**config.mk**
```make
export PLATFORM = ihp-sg13g2
export DESIGN_NAME = write_full_block
export DESIGN_NICKNAME = d
export VERILOG_FILES = /design/src/rtl/write_full_block.sv
export SDC_FILE = /design/constraint.sdc
export NUM_CORES = 1
export LEC_CHECK = 0
export BUFFER_PORTS_ARGS = -buffer_cell sg13g2_buf_4
export CORE_MARGIN = 20
export CORE_UTILIZATION = 53
export CTS_BUF_LIST = sg13g2_buf_4 sg13g2_buf_8 sg13g2_buf_16
export CTS_CLUSTER_SIZE = 5
export DETAILED_ROUTE_END_ITERATION = 7
export PLACE_DENSITY_LB_ADDON = 0.08
export SYNTH_ARGS = -nofsm -noshare
export SYNTH_HDL_FRONTEND = slang
export SYNTH_SLANG_ARGS = --single-unit
```
**constraint.sdc**
```tcl
create_clock -name write_clock_i -period 1.5 [get_ports write_clock_i]
set_input_delay 0.15 -clock write_clock_i [delete_from_list [all_inputs] [get_ports write_clock_i]]
set_output_delay 0.15 -clock write_clock_i [all_outputs]
set_load 0.01 [all_outputs]
```
**src/rtl/write_full_block.sv**
```systemverilog
// Write-domain side of a dual-clock FIFO: binary/Gray write pointer, read-pointer
// synchroniser, and registered full / almost-full / occupancy / sticky-overflow flags.
module write_full_block #(
   parameter int addr_size         = 3,
   parameter int almost_full_level = 1
) (
   input  logic                 write_clock_i,
   input  logic                 write_reset_i,
   input  logic                 write_inc_i,
   input  logic                 overflow_clear_i,
   input  logic [addr_size:0]   read_to_write_pointer_i,
   output logic                 write_en_o,
   output logic [addr_size-1:0] write_address_o,
   output logic [addr_size:0]   write_pointer_o,
   output logic                 write_full_o,
   output logic                 write_almost_full_o,
   output logic [addr_size:0]   write_count_o,
   output logic                 write_overflow_o
);

   localparam int PW = addr_size + 1;
   localparam logic [addr_size:0] C_AF_THRESH = PW'((2 ** addr_size) - almost_full_level);
   // Full when the write Gray pointer equals the read Gray pointer with its top two bits inverted
   localparam logic [addr_size:0] C_FULL_FLIP = {2'b11, {(addr_size - 1){1'b0}}};

   function automatic logic [addr_size:0] gray_to_bin(input logic [addr_size:0] g);
      logic [addr_size:0] b;
      b[addr_size] = g[addr_size];
      for (int i = addr_size - 1; i >= 0; i--) begin
         b[i] = b[i + 1] ^ g[i];
      end
      return b;
   endfunction

   function automatic logic [addr_size:0] bin_to_gray(input logic [addr_size:0] b);
      return (b >> 1) ^ b;
   endfunction

   logic [addr_size:0] r_sync1;
   logic [addr_size:0] r_sync2;
   logic [addr_size:0] r_wbin;

   logic               w_write_en;
   logic [addr_size:0] w_rbin;
   logic [addr_size:0] w_wbin_next;
   logic [addr_size:0] w_wgray_next;
   logic [addr_size:0] w_count_next;
   logic               w_full_next;
   logic               w_almost_full_next;

   always_comb begin
      w_write_en         = write_inc_i & ~write_full_o;
      w_rbin             = gray_to_bin(r_sync2);
      w_wbin_next        = r_wbin + {{addr_size{1'b0}}, w_write_en};
      w_wgray_next       = bin_to_gray(w_wbin_next);
      w_count_next       = w_wbin_next - w_rbin;
      w_full_next        = (w_wgray_next == (r_sync2 ^ C_FULL_FLIP));
      w_almost_full_next = (w_count_next >= C_AF_THRESH) | w_full_next;
   end

   assign write_en_o      = w_write_en;
   assign write_address_o = r_wbin[addr_size-1:0];

   always_ff @(posedge write_clock_i) begin
      if (write_reset_i) begin
         r_sync1             <= '0;
         r_sync2             <= '0;
         r_wbin              <= '0;
         write_pointer_o     <= '0;
         write_full_o        <= 1'b0;
         write_almost_full_o <= 1'b0;
         write_count_o       <= '0;
         write_overflow_o    <= 1'b0;
      end else begin
         r_sync1             <= read_to_write_pointer_i;
         r_sync2             <= r_sync1;
         r_wbin              <= w_wbin_next;
         write_pointer_o     <= w_wgray_next;
         write_full_o        <= w_full_next;
         write_almost_full_o <= w_almost_full_next;
         write_count_o       <= w_count_next;
         // A new overflow outranks a simultaneous clear
         if (write_inc_i & write_full_o) begin
            write_overflow_o <= 1'b1;
         end else if (overflow_clear_i) begin
            write_overflow_o <= 1'b0;
         end else begin
            write_overflow_o <= write_overflow_o;
         end
      end
   end

endmodule

```
======== Yosys cells after proc, flatten, opt, wreduce, memory -nomap -nowiden ========
Index checks and enable logic that the tools add are counted.
storage, ports and cells
  flip-flop bits (word level) ............. 23
  bits of input ports ..................... 8
  output and inout bits ................... 15
cells by class
  $add $sub $neg .......................... 2
  magnitude comparators ................... 1
  equality and inequality tests ........... 1
  mux-type cells .......................... 2
  bitwise logic cells ..................... 9
  reduce and logical (&&, ||, !) cells .... 1
operators by type and width
  kind                                                                    count
  4-bit by 1-bit adder with 4-bit output                                  1
  4-bit == test                                                           1
  4-bit by 3-bit >= comparator with 1-bit output (second input constant)  1
  4-bit subtractor                                                        1
  3-bit by 4-bit bitwise XOR with 4-bit output                            1
  1-bit bitwise XOR                                                       3
  1-bit bitwise AND                                                       2
  1-bit two-way mux                                                       2
  2-bit NOT                                                               1
  2-bit nonzero test                                                      1
  1-bit NOT                                                               1
  1-bit OR                                                                1

======== Longest topological paths before layout ========
Gate-level depths: netlist of run 1.
  word-level depth ........................ 6
  depth in mapped cells ................... 8
  mapped depth without buffers ............ 8

======== Least setup slack after synthesis of run 1 ========
Ideal clock, no wire load.
  path kind ............................... reg2reg
  start ................................... register write_full_o
  end ..................................... register write_almost_full_o
  arrival time ............................ 1177 ps
  data required time ...................... 1380 ps
  path slack .............................. 203 ps
  stages on the path, launching flop included .. 9
  cells stage by stage .................... dfrbpq_1 -> nand2b_2 -> inv_4 -> xnor2_1 -> xor2_1 -> nand2b_2 -> o21ai_1 -> nand2b_2 -> a21oi_2
on the way
  cells in the longest elaborated chain, start to end .. 6
ends and longest elaborated chain
  element                                                                                  line    RTL
  start, declared                                                                          15      output logic write_full_o,
  start signal, assigned                                                                   79      write_full_o <= w_full_next;
  1-bit NOT *                                                                              52      w_write_en = write_inc_i & ~write_full_o;
  1-bit bitwise AND *                                                                      52
  net write_en_o                                                                           12      output logic write_en_o,
  4-bit by 1-bit adder with 4-bit output *                                                 54      w_wbin_next = r_wbin + {{addr_size{1'b0}}, w_write_en};
  4-bit subtractor / 3-bit by 4-bit bitwise XOR with 4-bit output (equally long branches)  56, 36
  4-bit by 3-bit >= comparator with 1-bit output / 4-bit == test (equally long branches)   58, 57
  1-bit OR *                                                                               58      w_almost_full_next = (w_count_next >= C_AF_THRESH) | w_full_next;
  end signal, assigned                                                                     80      write_almost_full_o <= w_almost_full_next;
  end, declared                                                                            16      output logic write_almost_full_o,
Mark *: on every way through the listed nets, which the timed path passes. The rest lies on a longest branch.
A chain may end at the register's enable or synchronous reset.

======== Worst setup path in the final report of run 1 ========
  start ................................... register write_full_o
  end ..................................... register write_almost_full_o
on the way
  cells in the longest elaborated chain, start to end .. 6
ends and longest elaborated chain
  element                                                                                  line
  1-bit NOT *                                                                              52
  1-bit bitwise AND *                                                                      52
  4-bit by 1-bit adder with 4-bit output *                                                 54
  4-bit subtractor / 3-bit by 4-bit bitwise XOR with 4-bit output (equally long branches)  56, 36
  4-bit by 3-bit >= comparator with 1-bit output / 4-bit == test (equally long branches)   58, 57
  1-bit OR *                                                                               58
Every way passes the cells marked *; elsewhere a longest branch is shown, timed or not.

==> results of run 1 <==
==> synth_stat cells, drive strengths merged, types with 3 or more instances <==
| cell | number |
|---|---|
| dfrbpq | 22 |
| nor2 | 16 |
| nor2b | 12 |
| xnor2 | 11 |
| xor2 | 8 |
| a21oi | 6 |
| buf | 6 |
| inv | 4 |
| nand2b | 4 |
| o21ai | 4 |
| nand2 | 3 |
| nand3 | 3 |
| nand3b | 3 |
==> registers in the layout, summed over array words and instances (netlist names) <==
| signal | cells |
|---|---|
| write_full_o | 1 |
| write_overflow_o | 1 |
| write_count_o | 4 |
| r_wbin | 3 |
| r_sync2 | 4 |
| write_pointer_o | 4 |
| r_sync1 | 4 |
| write_almost_full_o | 1 |
==> critical path, stage by stage (launching register included) <==
cell and delay [ns]:
dfrbpq_1 0.20, nand2b_2 0.18, inv_4 0.07, nand3_1 0.12, xnor2_1 0.15, a21oi_1 0.10
a221oi_1 0.17, xnor2_1 0.17, a21oi_2 0.08
==> placed cells by master, fill, tap and decap left out <==
master,count
buf_4,27
inv_1,5
nor3_1,1
and2_1,1
a221oi_1,2
tiehi,22
nand2b_2,3
nand3b_1,3
xnor2_1,11
inv_4,1
buf_1,11
nor4_1,1
a21oi_1,5
nor2b_1,12
dfrbpq_1,22
xor2_1,8
mux4_1,1
or2_1,1
nand4_1,1
nor2_1,16
o21ai_1,4
nand2b_1,1
buf_2,2
a21oi_2,1
a22oi_1,2
nand2_1,3
nand3_1,3
==> routing by layer <==
metal   vias to the layer above  wire length [µm]
Metal3                       12              1270
Metal5                        -                 0
Metal4                        0                63
Metal2                      318              1780
Metal1                      477                 -
==> what timing repair did <==
action / CTS / global route
setup buffers: 0 / 4
resized for setup: 0 / 0
setup endpoints to repair: 0 / 2
hold buffers: 0 / 0
==> cell families (layout without fill, tap and decap cells) <==
group                  count (synthesis)  count (layout)  synth area share
AND/OR/NAND/NOR                       46              46             0.200
flip-flops                            22              22             0.522
XOR/XNOR                              19              19             0.134
AO/OA/AOI/OAI                         14              14            0.0711
buffers and inverters                 10              46            0.0510
other                                  1              22           0.00352
multiplexers                           1               1            0.0185
==> final timing paths <==
| path | cells past startpoint | startpoint | slack (ns) | end |
|---|---|---|---|---|
| min reg2reg | 1 | r_sync1[2] | 0.26 | r_sync2[2] |
| min | 2 | read_to_write_pointer_i[2] | 0.11 | r_sync1[2] |
| max | 8 | write_full_o | 0.13 | write_almost_full_o |
| max reg2reg | 8 | write_full_o | 0.13 | write_almost_full_o |
==> cell type report <==
type                            count  share of cell area
Sequential cell                    22               0.408
Tie cell                           22              0.0605
Clock buffer                        5              0.0275
Multi-Input combinational cell     80               0.331
Inverter                            4              0.0103
Timing Repair Buffer               35               0.158
Clock inverter                      2             0.00412
==> stage by stage <==
| step | total power (µW) | utilization | area, µm² | worst slack (ns) |
|---|---|---|---|---|
| final | 1300 | 0.752 | 2640 | 0.131 |
| after global routing | 1360 | 0.752 | 2640 | 0.0239 |
| after CTS | 1310 | 0.743 | 2610 | 0.0315 |
| after detailed placement | 1060 | 0.719 | 2530 | 0.0539 |
| after global placement | 1060 | 0.719 | 2530 | 0.0539 |
| after floorplan | 994 | - | 2220 | 0.203 |
==> power breakdown <==
group,internal (µW),switching (µW),total [µW]
combinational,108,91.9,200
sequential,843,15.2,859
clock,127,117,244
==> results.py, run 1 <==
metrics = {
    "die": {
        "die_y_um": 102,
        "io_pins": 23,
        "fp.dieW_um": 102,
        "initial_core_util": 0.588,
        "fp.dieArea_um2": 10500,
        "core_region_area_um2": 3510,
        "taps": 0,
        "rows": 15,
    },
    "cts": {
        "cts_root_buffer": "buf_4",
        "insertion_delay_ns": 0.18,
        "cts.sinks": 22,
        "h-tree-depth": 2,
        "clockBufferDepth": 2,
        "cts_tree": "built",
        "cts_buffers": 5,
        "clk_pin_slew_ns": 0.04,
    },
    "synth": {
        "yosysUniqueCellTypes": 27,
        "yosys.area.top_type": "dfrbpq_1",
        "avgSynthCellArea_um2": 18.3,
        "ys.flop_type": "dfrbpq_1",
        "ys_top_cells_by_area": "dfrbpq_1 52%, xnor2_1 7.7%, nor2_1 5.6%",
        "synth_area_um2": 2060,
        "yosysWarningCount": 1,
        "ys_ff_latch": 22,
        "yosysSeqAreaShare": 0.522,
        "synth_top_area_frac": 0.522,
        "syn-instance-count": 113,
    },
    "worst_setup_path": {
        "critical_path_required_ns": 1.56,
        "crit_path_end_kind": "register",
        "startpoint_type": "register",
        "cp_max_fo": 7,
        "arrival_ns": 1.43,
        "path_class": "register to register",
    },
    "grt": {
        "metal3_usage": 0.0660,
        "metal4_usage": 0,
        "grt_pass1_vias": 830,
        "grt_usage": 0.0440,
        "grt.overflow.total": 0,
        "antenna_found_initial": 0,
        "grt-busiest-layer": "Metal2",
        "grt_max_degree": 9,
        "grt_first_pass_wirelength_mm": 5.05,
        "metal2_usage": 0.117,
    },
    "place": {
        "gp_congestion": 0.499,
        "io_buffers": 22,
        "detailed_place_hpwl_mm": 2.57,
        "dp_cells": 159,
    },
    "sta": {
        "maxSlewHeadroom": 0.907,
        "tns_ns": 0,
        "setup_viol": 0,
        "fin_crit_ns": 1.37,
        "whs_ns": 0.113,
        "period_share": 0.912,
        "grt_setup_unrepaired": "false",
        "hold_violations": 0,
        "drv_fanout": 0,
        "skew_ns": 0.00187,
        "worstMarginPinSlew_ns": 0.234,
        "fmax_mhz": 731,
        "slew_viol_final": 0,
    },
    "layout": {
        "fill_cells": 163,
        "finalNonFillerCells": 170,
        "syn_to_final_growth_pct": 27.9,
        "nets": 178,
        "seq_area_um2": 1080,
        "drive_gt1_frac": 0.200,
        "diodes": 0,
        "multi_input_area_um2": 875,
    },
    "worst_hold_path": {
        "min_path_type": "primary input to register",
    },
    "run": {
        "drv_cap": 0,
    },
    "drt": {
        "first_pass_iters": 4,
        "num_vias": 807,
        "wire_per_inst_um": 18.3,
        "drt_wl_total_mm": 3.11,
        "via_per_inst": 4.75,
        "drc": 0,
        "postRouteAntennaNets": 0,
        "drt_iter0_drc": 101,
    },
    "run_status": {
        "status": "completed",
    },
    "pwr": {
        "leakage_uw": 0.0708,
        "power_density_nw_per_um2": 493,
        "max-vdd-ir-drop_uv": 5210,
    },
}
No activity file was read; power rests on OpenSTA's default activity.
==> inputs of run 2 (changes only) <==
--- a/config.mk
+++ b/config.mk
@@ -8,7 +8,6 @@
 export BUFFER_PORTS_ARGS = -buffer_cell sg13g2_buf_4
 export CORE_MARGIN = 20
 export CORE_UTILIZATION = 53
-export CTS_BUF_LIST = sg13g2_buf_4 sg13g2_buf_8 sg13g2_buf_16
 export CTS_CLUSTER_SIZE = 5
 export DETAILED_ROUTE_END_ITERATION = 7
 export PLACE_DENSITY_LB_ADDON = 0.08
==> run 2 against run 1 <==
Power fell by 4.7%; clock power decreased by 23%; sequential share of layout area up 0.43 points; final area down 1.0%; critical path type unchanged; critical endpoint unchanged; highest routed layer is now Metal5.
==> results.py, run 2 (synthesis results as in run 1) <==
metrics = {
    "die": {
        "taps": 0,
        "fp.dieArea_um2": 10500,
        "rows": 15,
        "fp.dieW_um": 102,
        "die_y_um": 102,
        "core_region_area_um2": 3510,
        "io_pins": 23,
        "initial_core_util": 0.588,
    },
    "worst_setup_path": {
        "cpMaxStageDelayCell": "dfrbpq_1",
        "arrival_ns": 1.46,
        "critical_path_required_ns": 1.58,
        "cp_common_cell": "xnor2_1",
        "crit_chain": "nand2b_2 -> inv_4 -> nand3_1 -> xnor2_1 -> a21oi_1 -> a221oi_1 -> xnor2_1 -> a21oi_2",
        "cpPeakStageDelay_ns": 0.21,
        "crit_path_end_kind": "register",
        "r2r_end": "write_almost_full_o",
        "r2r_start": "write_full_o",
        "reg2reg_slack_ns": 0.12,
        "path_class": "register to register",
        "startpoint_type": "register",
        "reg2reg_depth": 8,
        "cp_max_fo": 7,
    },
    "grt": {
        "grt_first_pass_wirelength_mm": 5.05,
        "grt_usage": 0.0445,
        "grt_pass1_vias": 829,
        "antenna_found_initial": 0,
        "grt_max_degree": 9,
        "grt.overflow.total": 0,
    },
    "layout": {
        "diodes": 0,
        "layout_common_cells": "22 x buf_4, 22 x dfrbpq_1, 22 x tiehi",
        "seq_area_um2": 1080,
        "finalNonFillerCells": 170,
        "fill_cells": 169,
        "drive_gt1_frac": 0.200,
        "multi_input_area_um2": 875,
        "nets": 178,
        "syn_to_final_growth_pct": 26.5,
    },
    "sta": {
        "drv_fanout": 0,
        "hold_violations": 0,
        "worstMarginPinSlew_ns": 0.237,
        "skew_ns": 0.00333,
        "maxSlewHeadroom": 0.905,
        "fin_crit_ns": 1.38,
        "setup_viol": 0,
        "tns_ns": 0,
        "grt_setup_unrepaired": "false",
        "slew_viol_final": 0,
        "fmax_mhz": 723,
        "period_share": 0.922,
    },
    "place": {
        "gp_congestion": 0.499,
        "detailed_place_hpwl_mm": 2.57,
        "io_buffers": 22,
        "dp_cells": 159,
    },
    "drt": {
        "wire_per_inst_um": 18.4,
        "dr_wl_metal3_mm": 1.31,
        "postRouteAntennaNets": 0,
        "drt_iter0_drc": 70,
        "drt_wl_total_mm": 3.14,
        "route.metal4.wl_um": 102,
        "first_pass_iters": 4,
        "num_vias": 825,
        "via_per_inst": 4.85,
        "drc": 0,
        "wl_metal2_mm": 1.72,
    },
    "cts": {
        "cts_buffers": 5,
        "insertion_delay_ns": 0.20,
        "clockBufferDepth": 2,
        "ctsResizeCount": 0,
        "h-tree-depth": 2,
        "cts_tree": "built",
        "cts.sinks": 22,
        "clk_pin_slew_ns": 0.06,
        "cts_root_buffer": "buf_2",
    },
    "pwr": {
        "p_seq_frac": 0.688,
        "max-vdd-ir-drop_uv": 2770,
        "power_frac_comb": 0.160,
        "power_density_nw_per_um2": 475,
        "clockPowerShare": 0.151,
        "leakage_uw": 0.0708,
        "p_sw_uw": 224,
        "p_sw_frac": 0.180,
        "internal-power_uw": 1020,
    },
    "worst_hold_path": {
        "hold_start": "read_to_write_pointer_i[1]",
        "min_path_type": "primary input to register",
        "hold_end": "r_sync1[1]",
        "whs_path_depth": 2,
    },
    "run": {
        "drv_cap": 0,
    },
    "run_status": {
        "status": "completed",
    },
}
run 2: repair_timing:
item / in CTS / in global routing
hold buffers: 0 / 0
setup endpoints to repair: 0 / 2
setup buffers: 0 / 4
run 2: worst max-delay path: cells and delay by family, from the launching register on:
family	cells	cell delay, ns
compound gates	3	0.35
xor+xnor	2	0.33
buf+inv	1	0.07
simple gates	2	0.30
flops	1	0.21
run 2: through the flow:
stage / utilization / instance area, µm² / power, µW / hold WS [ns] / worst slack (ns)
floorplan: - / 2220 / 994 / 0.200 / 0.203
global placement: 0.719 / 2530 / 1060 / 0.249 / 0.0539
detailed placement: 0.719 / 2530 / 1060 / 0.251 / 0.0539
CTS: 0.735 / 2580 / 1250 / 0.0890 / 0.0241
global route: 0.744 / 2610 / 1290 / 0.0714 / 0.0164
finish: 0.744 / 2610 / 1240 / 0.0939 / 0.117
run 2: area by class of cell:
type,count,area share
flip-flops and latches,22,0.412
multi-input cells,80,0.335
repair buffers,35,0.160
tie cells,22,0.0611
clock buffers,5,0.0174
inverters,4,0.0104
clock inverters,2,0.00417
run 2: worst max-delay path by stage:
stage,startpoint,slack (ns),depth (start not counted),to
finish,write_full_o,0.12,8,write_almost_full_o
global route,write_full_o,0.02,8,write_almost_full_o
CTS,write_full_o,0.02,8,write_almost_full_o
detailed placement,write_full_o,0.05,8,write_almost_full_o
global placement,write_full_o,0.05,8,write_almost_full_o
floorplan,write_full_o,0.20,8,write_almost_full_o
run 2: power groups by stage:
stage                     logic [µW]  clock network (µW)  registers (µW)
final                            199                 188             855
after floorplan                  126                   0             868
after detailed placement         196                   0             869
after global placement           192                   0             867
after global routing             221                 214             856
after CTS                        196                 196             854
run 2: routing by layer:
metal,share of wire,track usage
Metal5,0.0022,0
Metal2,0.55,0.119
Metal4,0.033,0
Metal3,0.42,0.0660
